$ cat config.mk
export PLATFORM = asap7
export DESIGN_NAME = io_intr_ctrl_flat
export DESIGN_NICKNAME = d
export VERILOG_FILES = /design/src/rtl/io_intr_ctrl_if.sv /design/src/rtl/io_intr_ctrl.sv /design/src/flat_wrapper.sv
export SDC_FILE = /design/constraint.sdc
export NUM_CORES = 1
export LEC_CHECK = 0
export BUFFER_PORTS_ARGS = -buffer_cell BUFx2_ASAP7_75t_R
export CAP_MARGIN = 0
export CELL_PAD_IN_SITES_DETAIL_PLACEMENT = 0
export CELL_PAD_IN_SITES_GLOBAL_PLACEMENT = 1
export CORE_MARGIN = 2
export CORE_UTILIZATION = 30
export CORNER = TC
export CTS_CLUSTER_DIAMETER = 25
export CTS_CLUSTER_SIZE = 20
export DETAILED_ROUTE_END_ITERATION = 10
export PLACE_DENSITY_LB_ADDON = 0.1
export REMOVE_ABC_BUFFERS = 1
export SYNTH_ARGS = -nofsm -noshare
export SYNTH_HDL_FRONTEND = slang
export SYNTH_SLANG_ARGS = --single-unit
$ cat constraint.sdc
# times in ps, capacitances in fF
create_clock -name clk -period 230 [get_ports clk]
set_input_delay 0 -clock clk [delete_from_list [all_inputs] [get_ports clk]]
set_output_delay 0 -clock clk [all_outputs]
set_load 2 [all_outputs]
$ cat src/rtl/io_intr_ctrl_if.sv
// io_intr_ctrl_if
//  Register port and CPU interrupt handshake of the I/O interrupt controller.
//  master: CPU / bus side (drives cfg_wr, cfg_addr, cfg_din, int_ack)
//  slave : controller side (drives cfg_dout, intr, int_id)
//  Signals:
//   cfg_wr    register write strobe
//   cfg_addr  register select: 0 MASK, 1 PEND, 2 TIMER_LOAD, 3 CTRL
//   cfg_din   register write data
//   cfg_dout  register read data, combinational from cfg_addr
//   int_ack   CPU acknowledge, rising-edge sensitive
//   intr      registered interrupt request
//   int_id    id of the source being serviced, valid while intr=1
interface io_intr_ctrl_if;
    logic        cfg_wr;
    logic [1:0]  cfg_addr;
    logic [31:0] cfg_din;
    logic [31:0] cfg_dout;
    logic        int_ack;
    logic        intr;
    logic [3:0]  int_id;

    modport master (
        output cfg_wr, cfg_addr, cfg_din, int_ack,
        input  cfg_dout, intr, int_id
    );

    modport slave (
        input  cfg_wr, cfg_addr, cfg_din, int_ack,
        output cfg_dout, intr, int_id
    );
endinterface

$ cat src/rtl/io_intr_ctrl.sv
// io_intr_ctrl
//  Interrupt controller for the I/O memory subsystem. Latches rising edges of
//  the device request lines (and, optionally, an internal countdown timer),
//  masks them, and presents the lowest-index pending source to the CPU on the
//  intr/int_id handshake until int_ack rises.
//  Ports:
//   clk      system clock, all state changes on posedge
//   reset    synchronous, active-high reset
//   irq_src  device request lines, rising-edge sensitive
//   bus      io_intr_ctrl_if.slave: register port + intr/int_ack handshake
//  Build option:
//   IO_INTR_TIMER_EN  when defined, adds the countdown timer (source id
//                     NUM_SRC) with TIMER_LOAD (addr 2) and CTRL (addr 3).
//                     Otherwise addr 2/3 read 0 and ignore writes.
//
//  state  | meaning
//  IDLE   | waiting for an eligible (pending and unmasked) source
//  ASSERT | intr high with int_id frozen, waiting for int_ack rising edge
//  GAP    | one cycle of intr low so the CPU sees the deassert
module io_intr_ctrl #(
    parameter int NUM_SRC    = 4,
    parameter int TIMER_W    = 16,
    parameter int TIMER_INIT = 1000
) (
    input  logic               clk,
    input  logic               reset,
    input  logic [NUM_SRC-1:0] irq_src,
    io_intr_ctrl_if.slave      bus
);

`ifdef IO_INTR_TIMER_EN
    localparam int NB = NUM_SRC + 1;
`else
    localparam int NB = NUM_SRC;
`endif

    localparam logic [1:0] IDLE   = 2'd0;
    localparam logic [1:0] ASSERT = 2'd1;
    localparam logic [1:0] GAP    = 2'd2;

    logic [1:0]         state;
    logic [NUM_SRC-1:0] irq_q;
    logic               ack_q;
    logic [NB-1:0]      mask;
    logic [NB-1:0]      pend;
    logic               intr_q;
    logic [3:0]         int_id_q;

    logic [NUM_SRC-1:0] rise;
    logic               ack_rise;
    logic [NB-1:0]      eligible;
    logic [NB-1:0]      set_vec;
    logic [NB-1:0]      w1c;
    logic [NB-1:0]      ack_clr;
    logic [3:0]         winner;
    logic               wr_mask;
    logic               wr_pend;
    logic               unused_din;

    assign rise     = irq_src & ~irq_q;
    assign ack_rise = bus.int_ack & ~ack_q;
    assign eligible = pend & mask;
    assign wr_mask  = bus.cfg_wr && (bus.cfg_addr == 2'd0);
    assign wr_pend  = bus.cfg_wr && (bus.cfg_addr == 2'd1);
    assign w1c      = wr_pend ? bus.cfg_din[NB-1:0] : '0;
    assign unused_din = ^bus.cfg_din;

    // Descending scan so the lowest set index is the one left standing.
    always_comb begin
        winner = 4'd0;
        for (int i = NB - 1; i >= 0; i--) begin
            if (eligible[i]) winner = 4'(i);
        end
    end

    always_comb begin
        ack_clr = '0;
        for (int i = 0; i < NB; i++) begin
            ack_clr[i] = (state == ASSERT) && ack_rise && (int_id_q == 4'(i));
        end
    end

`ifdef IO_INTR_TIMER_EN
    logic [TIMER_W-1:0] tload;
    logic [TIMER_W-1:0] count;
    logic               ten;
    logic               arl;
    logic               wr_load;
    logic               wr_ctrl;
    logic               stop_wr;
    logic               run;
    logic               tmr_fire;

    assign wr_load  = bus.cfg_wr && (bus.cfg_addr == 2'd2);
    assign wr_ctrl  = bus.cfg_wr && (bus.cfg_addr == 2'd3);
    // A TEN=0 write halts the counter in the same cycle, so it also blocks a fire.
    assign stop_wr  = wr_ctrl && !bus.cfg_din[0];
    assign run      = ten && !stop_wr;
    assign tmr_fire = run && (count == TIMER_W'(1));
    assign set_vec  = {tmr_fire, rise};

    always_ff @(posedge clk) begin
        if (reset) begin
            tload <= TIMER_W'(TIMER_INIT);
            count <= '0;
            ten   <= 1'b0;
            arl   <= 1'b0;
        end else begin
            if (wr_load) tload <= bus.cfg_din[TIMER_W-1:0];

            if (wr_ctrl) begin
                ten <= bus.cfg_din[0];
                arl <= bus.cfg_din[1];
            end else if (tmr_fire && !arl) begin
                ten <= 1'b0;
            end

            // Reloading straight from 1 keeps the period at exactly TIMER_LOAD cycles.
            if (wr_ctrl && bus.cfg_din[0] && !ten) begin
                count <= tload;
            end else if (run && (count != '0)) begin
                if (count == TIMER_W'(1)) count <= arl ? tload : '0;
                else                      count <= count - TIMER_W'(1);
            end
        end
    end

    always_comb begin
        case (bus.cfg_addr)
            2'd0:    bus.cfg_dout = 32'(mask);
            2'd1:    bus.cfg_dout = 32'(pend);
            2'd2:    bus.cfg_dout = 32'(tload);
            default: bus.cfg_dout = {30'd0, arl, ten};
        endcase
    end
`else
    assign set_vec = rise;

    always_comb begin
        case (bus.cfg_addr)
            2'd0:    bus.cfg_dout = 32'(mask);
            2'd1:    bus.cfg_dout = 32'(pend);
            default: bus.cfg_dout = 32'd0;
        endcase
    end
`endif

    always_ff @(posedge clk) begin
        if (reset) begin
            irq_q    <= '0;
            ack_q    <= 1'b0;
            mask     <= '0;
            pend     <= '0;
            state    <= IDLE;
            intr_q   <= 1'b0;
            int_id_q <= 4'd0;
        end else begin
            irq_q <= irq_src;
            ack_q <= bus.int_ack;
            if (wr_mask) mask <= bus.cfg_din[NB-1:0];
            // New edges are OR-ed in last so they win over W1C and ack clears.
            pend <= (pend & ~w1c & ~ack_clr) | set_vec;

            case (state)
                IDLE: begin
                    if (eligible != '0) begin
                        int_id_q <= winner;
                        intr_q   <= 1'b1;
                        state    <= ASSERT;
                    end
                end
                ASSERT: begin
                    if (ack_rise) begin
                        intr_q <= 1'b0;
                        state  <= GAP;
                    end
                end
                default: begin
                    state <= IDLE;
                end
            endcase
        end
    end

    assign bus.intr   = intr_q;
    assign bus.int_id = int_id_q;

endmodule

$ cat src/flat_wrapper.sv
// flat-port wrapper written by rule: the top's interface ports become plain ports
module io_intr_ctrl_flat 
#(
    parameter int NUM_SRC    = 4,
    parameter int TIMER_W    = 16,
    parameter int TIMER_INIT = 1000
)
  (clk, reset, irq_src, bus_cfg_wr, bus_cfg_addr, bus_cfg_din, bus_int_ack, bus_cfg_dout, bus_intr, bus_int_id);
  io_intr_ctrl_if bus_i ();
  input  logic clk;
  input  logic reset;
  input  logic [NUM_SRC-1:0] irq_src;
  input wire logic [$bits(bus_i.cfg_wr)-1:0] bus_cfg_wr;
  input wire logic [$bits(bus_i.cfg_addr)-1:0] bus_cfg_addr;
  input wire logic [$bits(bus_i.cfg_din)-1:0] bus_cfg_din;
  input wire logic [$bits(bus_i.int_ack)-1:0] bus_int_ack;
  output wire logic [$bits(bus_i.cfg_dout)-1:0] bus_cfg_dout;
  output wire logic [$bits(bus_i.intr)-1:0] bus_intr;
  output wire logic [$bits(bus_i.int_id)-1:0] bus_int_id;
  assign bus_i.cfg_wr = bus_cfg_wr;
  assign bus_i.cfg_addr = bus_cfg_addr;
  assign bus_i.cfg_din = bus_cfg_din;
  assign bus_i.int_ack = bus_int_ack;
  assign bus_cfg_dout = bus_i.cfg_dout;
  assign bus_intr = bus_i.intr;
  assign bus_int_id = bus_i.int_id;
  io_intr_ctrl #(.NUM_SRC(NUM_SRC), .TIMER_W(TIMER_W), .TIMER_INIT(TIMER_INIT)) u_core (.clk(clk), .reset(reset), .irq_src(irq_src), .bus(bus_i));
endmodule
==> metrics.md, run 1 <==
| Metric | Value |
|---|---|
| Global-route wire length before repair | 540 um |
| Most common cell after layout, fill and taps aside | BUFx2 |
| Final ANT Viol Nets | 0 |
| Starting Density | 32.3% |
| CTS resizes | 0 |
| Largest net degree at the start of global routing | 14 |
| Simple-gate area share of the yosys netlist | 25.0% |
| Row count | 25 |
| Tcrit/Tclk final | 83.8% |
| Rel. slew slack | 79.1% |
| Fin. Hold Viols | 0 |
| Fraction of layout cells with a size suffix above 1 | 39.5% |
| I/O Buffers | 20 |
| Max VDD drop | 0.00260 V |
| Cell Area, Synth | 15.4 sq um |
| Syn Area/Cell | 0.120 sq um |
| Fillers | 275 |
| CTS HTree Levels | 1 |
| Hold buffers post-CTS | 12 |
| YS warnings | 1 |
| Multi-input gate area | 6.39 sq um |
| Via count | 1086 |
| Final Cell Area | 18.1 sq um |
| Inserted Clock Buffers | 3 |
| CTS clock-pin slew for the worst setup and hold paths | 32 ps |
| Yosys cell types | 27 |
| Crit path DAT | 193 ps |
| Req. time, crit path | 230 ps |
| Max Root-Sink Buffers | 2 |
| RSZ-0062 raised after global routing | false |
| I/O pins | 79 |
| Critical path peak fanout | 4 |
| Post-CTS setup buffers | 0 |
| Vias/cell | 5.12 |
| Vias in the first global route | 1056 |
| Gr ovfl total | 0 |
| Worst-Skew Late Latency | 46 ps |
| Sink Count | 18 |
| Synth-to-Final Area Change | 17.2% |
| Min-delay src | irq_src[2] |
| Die width | 11.2 um |
| Clock period minus worst slack | 193 ps |
| Worst slew pin tran | 67.0 ps |
| N_diodes | 0 |
| Worst Hold Class | input pin to register |
| Core area | 47.7 sq um |
| Adder-cell share of the synthesized area | 0% |
| Remaining DRCs | 0 |
| Yosys reg bits | 18 |
| Crit. End Element | output pin |
| Setup crit start kind | register |
| Commonest non-fill, non-tap cells in the layout | BUFx2 (37), TIELOx1 (30), DFFHQNx1 (18) |
| Total Routing Usage GR | 3.41% |
| Die height | 11.2 um |
| Status | finished, final reports clean |
| Leak Pwr | 13.5 nW |
| XOR/XNOR Fraction of Synth Area | 0% |
| Final Wtd Congestion | 0.547 |
| Worst R2R Start | u_core.state[1] |
| Critical Path Source | u_core.pend[1] |
| CTS tree | done |
| Post-DP HPWL | 291 um |
| FMAX | 5190 MHz |
| Post-DP Area | 16.7 sq um |
| Cells after synthesis | 129 |
| Compound-cell area share of the yosys netlist | 16.3% |
| Per-cell routed wire length | 1.63 um |
| Register area share after synthesis | 34.0% |
| Largest family of logic cells by synthesized area | simple AND/OR/NAND/NOR gates |
| Iter 0 DRT Violations | 24 |
| Register area | 5.25 sq um |
| Die footprint | 125 sq um |
| Clock Tree Root | BUFx2 |
| Setup_tns | 0 ps |
| Drt pass-1 iters | 5 |
| Final wirelength | 345 um |
| R2R Setup Slk | 40 ps |
| MaxCap Viol Count | 0 |
| Final Skew | 4.09 ps |
| Final Setup Violations | 0 |
| Total Nets Final | 205 |
| Slew Limit Fails | 0 |
| Crit path kind | register to output pin |
| Pwr Density | 11100 mW/mm^2 |
-- per-stage QoR --
| stage | setup slack [ps] | power (mW) | std cells | hold slack [ps] | util (%) |
|---|---|---|---|---|---|
| after detailed placement | 39.0 | 0.150 | 194 | 24.5 | 35.1 |
| after global routing | 29.5 | 0.209 | 212 | 1.33 | 37.9 |
| after CTS | 35.5 | 0.202 | 210 | 1.41 | 37.6 |
| final | 37.3 | 0.201 | 212 | 3.76 | 37.9 |
| after global placement | 40.0 | 0.150 | 194 | 24.3 | 35.1 |
| after floorplan | 49.5 | 0.138 | 124 | -5.29 | - |
-- per-layer routing --
metal | part of all wire, % | wire length (um) | track usage (%)
M6 | 0 | 0 | 0
M4 | 15 | 51 | 3.00
M5 | 4.9 | 17 | 1.03
M2 | 41 | 142 | 7.35
M3 | 39 | 133 | 5.51
M7 | 0 | 0 | 0
-- cells by family after synthesis --
logic type,Yosys count
AO/OA/AOI/OAI,20
buffers and inverters,52
other,1
flip-flops,18
AND/OR/NAND/NOR,38
-- power breakdown --
part,switching (mW),internal (mW),total [mW]
Sequential,0.00656,0.0991,0.106
Clock,0.0290,0.0214,0.0504
Combinational,0.0249,0.0204,0.0452
Total,0.0605,0.141,0.201
-- registers in the layout, indices dropped and copies added (netlist names) --
signal / count
u_core.ack_q: 1
u_core.state: 2
u_core.pend: 4
u_core.irq_q: 4
u_core.bus.intr: 1
u_core.mask: 4
u_core.bus.int_id: 2
-- layout make-up --
| type | count | share of cell area (%) |
|---|---|---|
| Multi-Input combinational cell | 58 | 35.3 |
| Sequential cell | 18 | 29.0 |
| Timing Repair Buffer | 34 | 13.7 |
| Tap cell | 50 | 8.06 |
| Tie cell | 30 | 7.25 |
| Inverter | 18 | 4.83 |
| Clock buffer | 4 | 1.85 |
-- critical path, stage by stage, from the launching register on --
cell and delay, ps:
DFFHQNx1 73, NAND2x1 13, OA211x2 38, BUFx2 23
-- synth_stat cells --
master / count / share of area (%)
BUFx2: 30 / 14
DFFHQNx1: 18 / 34
INVx1: 15 / 4.2
OA211x2: 9 / 6.8
OR4x1: 9 / 5.9
NAND2x1: 6 / 3.4
NOR2x1: 6 / 3.4
OR5x1: 4 / 3.0
AND2x2: 3 / 1.7
AND2x4: 3 / 2.8
AO32x2: 3 / 2.5
OR3x1: 3 / 1.7
AOI21x1: 2 / 1.5
BUFx12f: 2 / 3.4
BUFx3: 2 / 1.1
INVx2: 2 / 0.76
OA22x2: 2 / 1.9
AND3x1: 1 / 0.57
AND5x1: 1 / 0.76
AO21x1: 1 / 0.57
AO31x2: 1 / 1.5
AO32x1: 1 / 0.76
INVx5: 1 / 0.66
NAND2x2: 1 / 0.94
OAI21x1: 1 / 0.76
OR4x2: 1 / 0.76
TIELOx1: 1 / 0.28
-- worst paths after layout --
| check | end | cells past startpoint |
|---|---|---|
| max | bus_cfg_dout[1] | 3 |
| min | u_core.irq_q[2] | 4 |
| max reg2reg | u_core.pend[2] | 3 |
| min reg2reg | u_core.pend[3] | 1 |
Power figures use the tool's default switching activity.
==> run 2: changes to the inputs <==
--- a/config.mk
+++ b/config.mk
@@ -5,6 +5,7 @@
 export SDC_FILE = /design/constraint.sdc
 export NUM_CORES = 1
 export LEC_CHECK = 0
+export ABC_AREA = 1
 export BUFFER_PORTS_ARGS = -buffer_cell BUFx2_ASAP7_75t_R
 export CAP_MARGIN = 0
 export CELL_PAD_IN_SITES_DETAIL_PLACEMENT = 0
==> constraint.sdc (replaced) <==
# times in ps, capacitances in fF
create_clock -name clk -period 200 [get_ports clk]
set_input_delay 0 -clock clk [delete_from_list [all_inputs] [get_ports clk]]
set_output_delay 0 -clock clk [all_outputs]
set_load 2 [all_outputs]
==> run 2 against run 1 <==
Hold slack better by 4.3 ps; die area grew 0.97%; cell area is 12% higher; non-clock buffer count grew 19; first-iteration DRC count fell by 67%; critical path depth unchanged.
==> metrics.md, run 2 <==
| Metric | Value |
|---|---|
| Sink Count | 18 (unchanged) |
| Final Wtd Congestion | 0.515 (was 0.547) |
| YS warnings | 1 (unchanged) |
| Critical path peak fanout | 5 (was 4) |
| CTS resizes | 0 (unchanged) |
| Die footprint | 126 sq um (was 125 sq um) |
| Remaining DRCs | 0 (unchanged) |
| Worst Hold Class | input pin to register (unchanged) |
| Vias in the first global route | 1177 (was 1056) |
| Total Routing Usage GR | 3.37% (was 3.41%) |
| Setup crit start kind | register (unchanged) |
| Core area | 50.0 sq um (was 47.7 sq um) |
| Ys async rst share | 0% (unchanged) |
| Slew Limit Fails | 0 (unchanged) |
| CTS clock-pin slew for the worst setup and hold paths | 31 ps (was 32 ps) |
| Syn Area/Cell | 0.114 sq um (was 0.120 sq um) |
| Crit. End Element | output pin (unchanged) |
| Clock period minus worst slack | 184 ps |
| Pwr Density | 11400 mW/mm^2 (was 11100 mW/mm^2) |
| Final ANT Viol Nets | 0 (unchanged) |
| Final Skew | 3.78 ps (was 4.09 ps) |
| CTS HTree Levels | 1 (unchanged) |
| Cells after synthesis | 138 (was 129) |
| Final wirelength | 338 um (was 345 um) |
| Post-CTS setup buffers | 0 (unchanged) |
| Status | finished, final reports clean (unchanged) |
| Inserted Clock Buffers | 3 (unchanged) |
| FMAX | 5420 MHz |
| I/O pins | 79 (unchanged) |
| Worst R2R Start | u_core.pend[0] (was u_core.state[1]) |
| I/O Buffers | 20 (unchanged) |
| Most frequent cell after synthesis | BUFx2 (unchanged) |
| Max Root-Sink Buffers | 2 (unchanged) |
| Worst Setup Slack, final | 15.6 ps (was 37.3 ps) |
| Die height | 11.2 um (about the same) |
| Per-cell routed wire length | 1.39 um (was 1.63 um) |
| Iter 0 DRT Violations | 8 (was 24) |
| Min-delay src | reset (was irq_src[2]) |
| Starting Density | 31.3% (was 32.3%) |
| Drt pass-1 iters | 2 (was 5) |
| Post-synth top cells | BUFx2 (31), DFFHQNx1 (18), INVx1 (18), NOR2x1 (18), OAI21x1 (11) (was BUFx2 (30), DFFHQNx1 (18), INVx1 (15)) |
| Worst reg2reg path depth | 4 (was 3) |
| Commonest non-fill, non-tap cells in the layout | BUFx2 (55), TIELOx1 (30), INVx1 (18), NOR2x1 (18), DFFHQNx1 (18) (was BUFx2 (37), TIELOx1 (30), DFFHQNx1 (18)) |
| Synth-to-Final Area Change | 29.5% (was 17.2%) |
| Clock Tree Root | BUFx2 (unchanged) |
| RSZ-0062 raised after global routing | false (unchanged) |
| Worst Hold Path EP | u_core.state[0] (was u_core.irq_q[2]) |
| Fin. Hold Viols | 0 (unchanged) |
| R2R Setup Slk | 26 ps (was 40 ps) |
| Top flop regs | u_core.irq_q (4), u_core.mask (4), u_core.pend (4) (unchanged) |
| WHS Path Cells | 4 (unchanged) |
| Fraction of layout cells with a size suffix above 1 | 38.0% (was 39.5%) |
| Total Nets Final | 236 (was 205) |
| Cell Area, Synth | 15.7 sq um (was 15.4 sq um) |
| Dpl ws | 24.9 ps (was 39.0 ps) |
| Register area share after synthesis | 33.5% (was 34.0%) |
| Biggest area consumer among synthesized cells | DFFHQNx1 (unchanged) |
| Gr ovfl total | 0 (unchanged) |
| Via count | 1103 (was 1086) |
| Synth Flop Type | DFFHQNx1 (unchanged) |
| Top cells by area, synth | DFFHQNx1 (33%), BUFx2 (14%), NOR2x1 (10%) (was DFFHQNx1 (34%), BUFx2 (14%), OA211x2 (6.8%)) |
| Fillers | 277 (was 275) |
| Yosys reg bits | 18 (unchanged) |
| Tcrit/Tclk final | 92.2% |
| Row count | 26 (was 25) |
| Most common cell after layout, fill and taps aside | BUFx2 (unchanged) |
| Yosys cell types | 19 (was 27) |
| Die width | 11.2 um (about the same) |
| Largest net degree at the start of global routing | 11 (was 14) |
| N_diodes | 0 (unchanged) |
| Final Setup Violations | 0 (unchanged) |
| Req. time, crit path | 200 ps (was 230 ps) |
| Setup_tns | 0 ps (unchanged) |
| Hold buffers post-CTS | 32 (was 12) |
| Worst-Skew Late Latency | 45 ps (was 46 ps) |
| Rel. slew slack | 82.0% (was 79.1%) |
| Crit path DAT | 184 ps (was 193 ps) |
| Leak Pwr | 15.4 nW (was 13.5 nW) |
| Max VDD drop | 0.00258 V (was 0.00260 V) |
| MaxCap Viol Count | 0 (unchanged) |
| Worst r2r dst | u_core.bus.int_id[1] (was u_core.pend[2]) |
| CTS tree | done (unchanged) |
| Synth top area share | 33.5% (was 34.0%) |
| Post-DP HPWL | 294 um (was 291 um) |
| Vias/cell | 4.52 (was 5.12) |
| Worst slew pin tran | 57.6 ps (was 67.0 ps) |
| Crit path kind | register to output pin (unchanged) |
| Global-route wire length before repair | 548 um (was 540 um) |
## run 2: report_power, final
| group | leakage [nW] | total [mW] | switching, mW | internal [mW] |
|---|---|---|---|---|
| logic | 11.2 | 0.0612 | 0.0346 | 0.0266 |
| clock network | 0.205 | 0.0472 | 0.0315 | 0.0157 |
| registers | 4.05 | 0.123 | 0.00818 | 0.115 |
## run 2: how the worst max path moves through the flow
stage                   startpoint                   end  slack (ps)  depth (start not counted)
CTS                 u_core.pend[2]       bus_cfg_dout[2]          13                          3
detailed placement  u_core.mask[3]  u_core.bus.int_id[0]          25                          5
global route        u_core.mask[3]       bus_cfg_dout[3]           7                          3
finish              u_core.pend[2]       bus_cfg_dout[2]          16                          3
global placement    u_core.mask[0]  u_core.bus.int_id[0]          26                          5
floorplan           u_core.pend[0]  u_core.bus.int_id[1]          36                          4
## run 2: per-layer routing
metal	track usage, %	part of all wire, %	wire (um)
M2	6.70	40	135
M3	6.26	40	135
M4	1.80	9.8	33
M5	1.78	9.8	33
M6	0	0	0
M7	0	0	0
## run 2: cell type report
type / instances / area [sq um] / area share [%]
tie: 30 / 1.31 / 6.47
inverter: 20 / 0.904 / 4.45
multi-input combinational: 68 / 7.22 / 35.6
sequential: 18 / 5.25 / 25.9
timing repair buffer: 53 / 3.88 / 19.1
tap: 52 / 1.52 / 7.47
clock buffer: 3 / 0.219 / 1.08
## run 2: metrics by stage
step	hold WS, ps	power (mW)	util, %	cell area (sq um)	std cells
2_1_floorplan	-5.29	0.164	-	14.7	136
3_3_place_gp	25.1	0.178	35.5	17.7	209
3_5_place_dp	25.2	0.178	35.5	17.7	209
4_1_cts	6.79	0.232	40.6	20.3	244
5_1_grt	7.96	0.240	40.6	20.3	244
6_report	8.06	0.231	40.6	20.3	244
## run 2: logic make-up (layout without fill, tap and decap cells)
group,after synthesis,after routing,synth area share (%)
buffers and inverters,51,76,20.2
other,1,30,0.279
DFF,18,18,33.5
AOI/OAI and AO/OA,28,28,22.2
and+or+nand+nor,40,40,23.8
## run 2: critical path: stages, from the launching register on
cell,delay (ps)
DFFHQNx1,78
INVx1,13
AO22x1,26
BUFx2,22
==> run 3: changes to the inputs <==
--- a/config.mk
+++ b/config.mk
@@ -18,6 +18,7 @@
 export DETAILED_ROUTE_END_ITERATION = 10
 export PLACE_DENSITY_LB_ADDON = 0.1
 export REMOVE_ABC_BUFFERS = 1
+export SETUP_SLACK_MARGIN = 30.0
 export SYNTH_ARGS = -nofsm -noshare
 export SYNTH_HDL_FRONTEND = slang
 export SYNTH_SLANG_ARGS = --single-unit
==> run 3 against run 2 <==
Clock power about the same; global-route usage up 0.095 points; worst setup slack better by 7.6 ps; register-to-register slack better by 5 ps; non-clock buffer count up 15; total power up 4.8%; clock-buffer cell count unchanged; first-iteration DRC count down 88%; fmax up 4.3%; cell count up 6.1%; critical path type unchanged.
==> metrics.md, run 3 (synthesis results as in run 2) <==
| Metric | Value |
|---|---|
| Crit path DAT | 177 ps (was 184 ps) |
| Vias in the first global route | 1232 (was 1177) |
| RSZ-0062 raised after global routing | true (was false) |
| Gr ovfl total | 0 (unchanged) |
| Final Cell Area | 21.9 sq um (was 20.3 sq um) |
| Per-cell routed wire length | 1.36 um (was 1.39 um) |
| Placed cells | 209 (unchanged) |
| M2 Routed Length | 138 um (was 135 um) |
| Crit. End Element | output pin (unchanged) |
| Final core utilization | 43.7% (was 40.6%) |
| Core area | 50.0 sq um (unchanged) |
| Worst Setup Slack, final | 23.1 ps (was 15.6 ps) |
| CTS clock-pin slew for the worst setup and hold paths | 30 ps (was 31 ps) |
| Remaining DRCs | 0 (unchanged) |
| Global-route wire length before repair | 564 um (was 548 um) |
| Slew Limit Fails | 0 (unchanged) |
| Worst Hold Slack | 7.97 ps (was 8.06 ps) |
| Largest net degree at the start of global routing | 11 (unchanged) |
| Worst Hold Class | input pin to register (unchanged) |
| Pwr Density | 11100 mW/mm^2 (was 11400 mW/mm^2) |
| Final Power | 242 uW (was 231 uW) |
| Final Wtd Congestion | 0.515 (unchanged) |
| Worst-Skew Late Latency | 44 ps (was 45 ps) |
| Crit path kind | register to output pin (unchanged) |
| Clock Tree Root | BUFx2 (unchanged) |
| Fillers | 280 (was 277) |
| N_diodes | 0 (unchanged) |
| Inserted Clock Buffers | 3 (unchanged) |
| M4 Routed Length | 34 um (was 33 um) |
| Final ANT Viol Nets | 0 (unchanged) |
| WL M3 | 147 um (was 135 um) |
| Commonest non-fill, non-tap cells in the layout | BUFx2 (51), TIELOx1 (30), BUFx3 (18), DFFHQNx1 (18) (was BUFx2 (55), TIELOx1 (30), INVx1 (18), NOR2x1 (18), DFFHQNx1 (18)) |
| Vias/cell | 4.48 (was 4.52) |
| Crit path buffers/inverters | 2 (unchanged) |
| Setup_tns | 0 ps (unchanged) |
| Req. time, crit path | 200 ps (about the same) |
| Final wirelength | 352 um (was 338 um) |
| R2R Setup Slk | 31 ps (was 26 ps) |
| WHS Path Cells | 4 (unchanged) |
| Status | finished, final reports clean (unchanged) |
| Non-filler cells, final | 259 (was 244) |
| Max Root-Sink Buffers | 2 (unchanged) |
| Drt pass-1 iters | 2 (unchanged) |
| Iter 0 DRT Violations | 1 (was 8) |
| Max incr delay on CP | 72 ps (was 78 ps) |
| Total Nets Final | 251 (was 236) |
| Die height | 11.2 um (unchanged) |
| MaxCap Viol Count | 0 (unchanged) |
| Post-DP HPWL | 294 um (unchanged) |
| CP top delay family | flip-flops (unchanged) |
| Leak Pwr | 18.3 nW (was 15.4 nW) |
| Clock period minus worst slack | 177 ps (was 184 ps) |
| Setup crit start kind | register (unchanged) |
| Worst path depth | 3 (unchanged) |
| Top flop regs | u_core.irq_q (4), u_core.mask (4), u_core.pend (4) (unchanged) |
| Max VDD drop | 0.00263 V (was 0.00258 V) |
| Total Routing Usage GR | 3.46% (was 3.37%) |
| Worst slew pin tran | 46.9 ps (was 57.6 ps) |
| CTS tree | done (unchanged) |
| Critical path peak fanout | 4 (was 5) |
| Worst reg2reg path depth | 5 (was 4) |
| Die width | 11.2 um (unchanged) |
| Most common cell after layout, fill and taps aside | BUFx2 (unchanged) |
| Dpl ws | 24.9 ps (unchanged) |
| Worst path cell trace | INVx1 > AO22x1 > BUFx3 (was INVx1 > AO22x1 > BUFx2) |
| Fin. Hold Viols | 0 (unchanged) |
| Row count | 26 (unchanged) |
| Starting Density | 31.3% (unchanged) |
| CTS HTree Levels | 1 (unchanged) |
| I/O Buffers | 20 (unchanged) |
| Synth-to-Final Area Change | 39.4% (was 29.5%) |
| Die footprint | 126 sq um (unchanged) |
| Final Setup Violations | 0 (unchanged) |
| Post-DP Area | 17.7 sq um (unchanged) |
| Final Skew | 3.55 ps (was 3.78 ps) |
| Via count | 1160 (was 1103) |
| Tcrit/Tclk final | 88.4% (was 92.2%) |
| Master of the slowest instance on the critical path | DFFHQNx1 (unchanged) |
| Fraction of layout cells with a size suffix above 1 | 43.5% (was 38.0%) |
| FMAX | 5650 MHz (was 5420 MHz) |
| Rel. slew slack | 85.3% (was 82.0%) |
| I/O pins | 79 (unchanged) |
| Sink Count | 18 (unchanged) |
-- run 3: changes by cell type in the layout (fill, tap and decap cells not counted) --
cell and change:
BUFx2 -4, BUFx3 +17, BUFx6f +2, INVx1 -1, INVx2 +1, NOR2x1 -1
NOR2x2 +1
-- run 3: layer usage --
metal | GRT usage, % | share of wire, %
M2 | 6.81 | 39
M3 | 6.62 | 42
M4 | 1.80 | 9.7
M5 | 1.72 | 8.8
M6 | 0 | 0
M7 | 0 | 0
-- run 3: area by class of cell --
cell class / instances / area, sq um / area share, %
Multi-Input combinational cell: 68 / 7.28 / 33.3
Timing Repair Buffer: 68 / 5.37 / 24.5
Sequential cell: 18 / 5.25 / 24.0
Inverter: 20 / 0.919 / 4.20
Tie cell: 30 / 1.31 / 6.00
Clock buffer: 3 / 0.219 / 1.00
Tap cell: 52 / 1.52 / 6.94
-- run 3: power by group --
| part | internal (mW) | total, mW | switching (mW) |
|---|---|---|---|
| logic | 0.0354 | 0.0741 | 0.0387 |
| registers | 0.115 | 0.121 | 0.00662 |
| clock network | 0.0157 | 0.0470 | 0.0313 |
-- run 3: path summary, 6_finish.rpt --
check	to	from
setup reg to reg	u_core.bus.int_id[0]	u_core.mask[0]
hold reg to reg	u_core.pend[0]	u_core.irq_q[0]
hold / removal	u_core.state[0]	reset
setup / recovery	bus_cfg_dout[3]	u_core.pend[3]
-- run 3: tightest hold or removal path: stages --
cell and delay [ps]:
BUFx2 13, BUFx2 17, BUFx3 26, AOI21x1 11
-- run 3: what timing repair did --
action / in CTS / in global routing
endpoints found under the hold margin: 17 / 0
pin swaps: 3 / 11
setup endpoints to repair: 7 / 7
setup buffers: 9 / 6
gates resized for setup: 4 / 2
hold buffers: 32 / 0
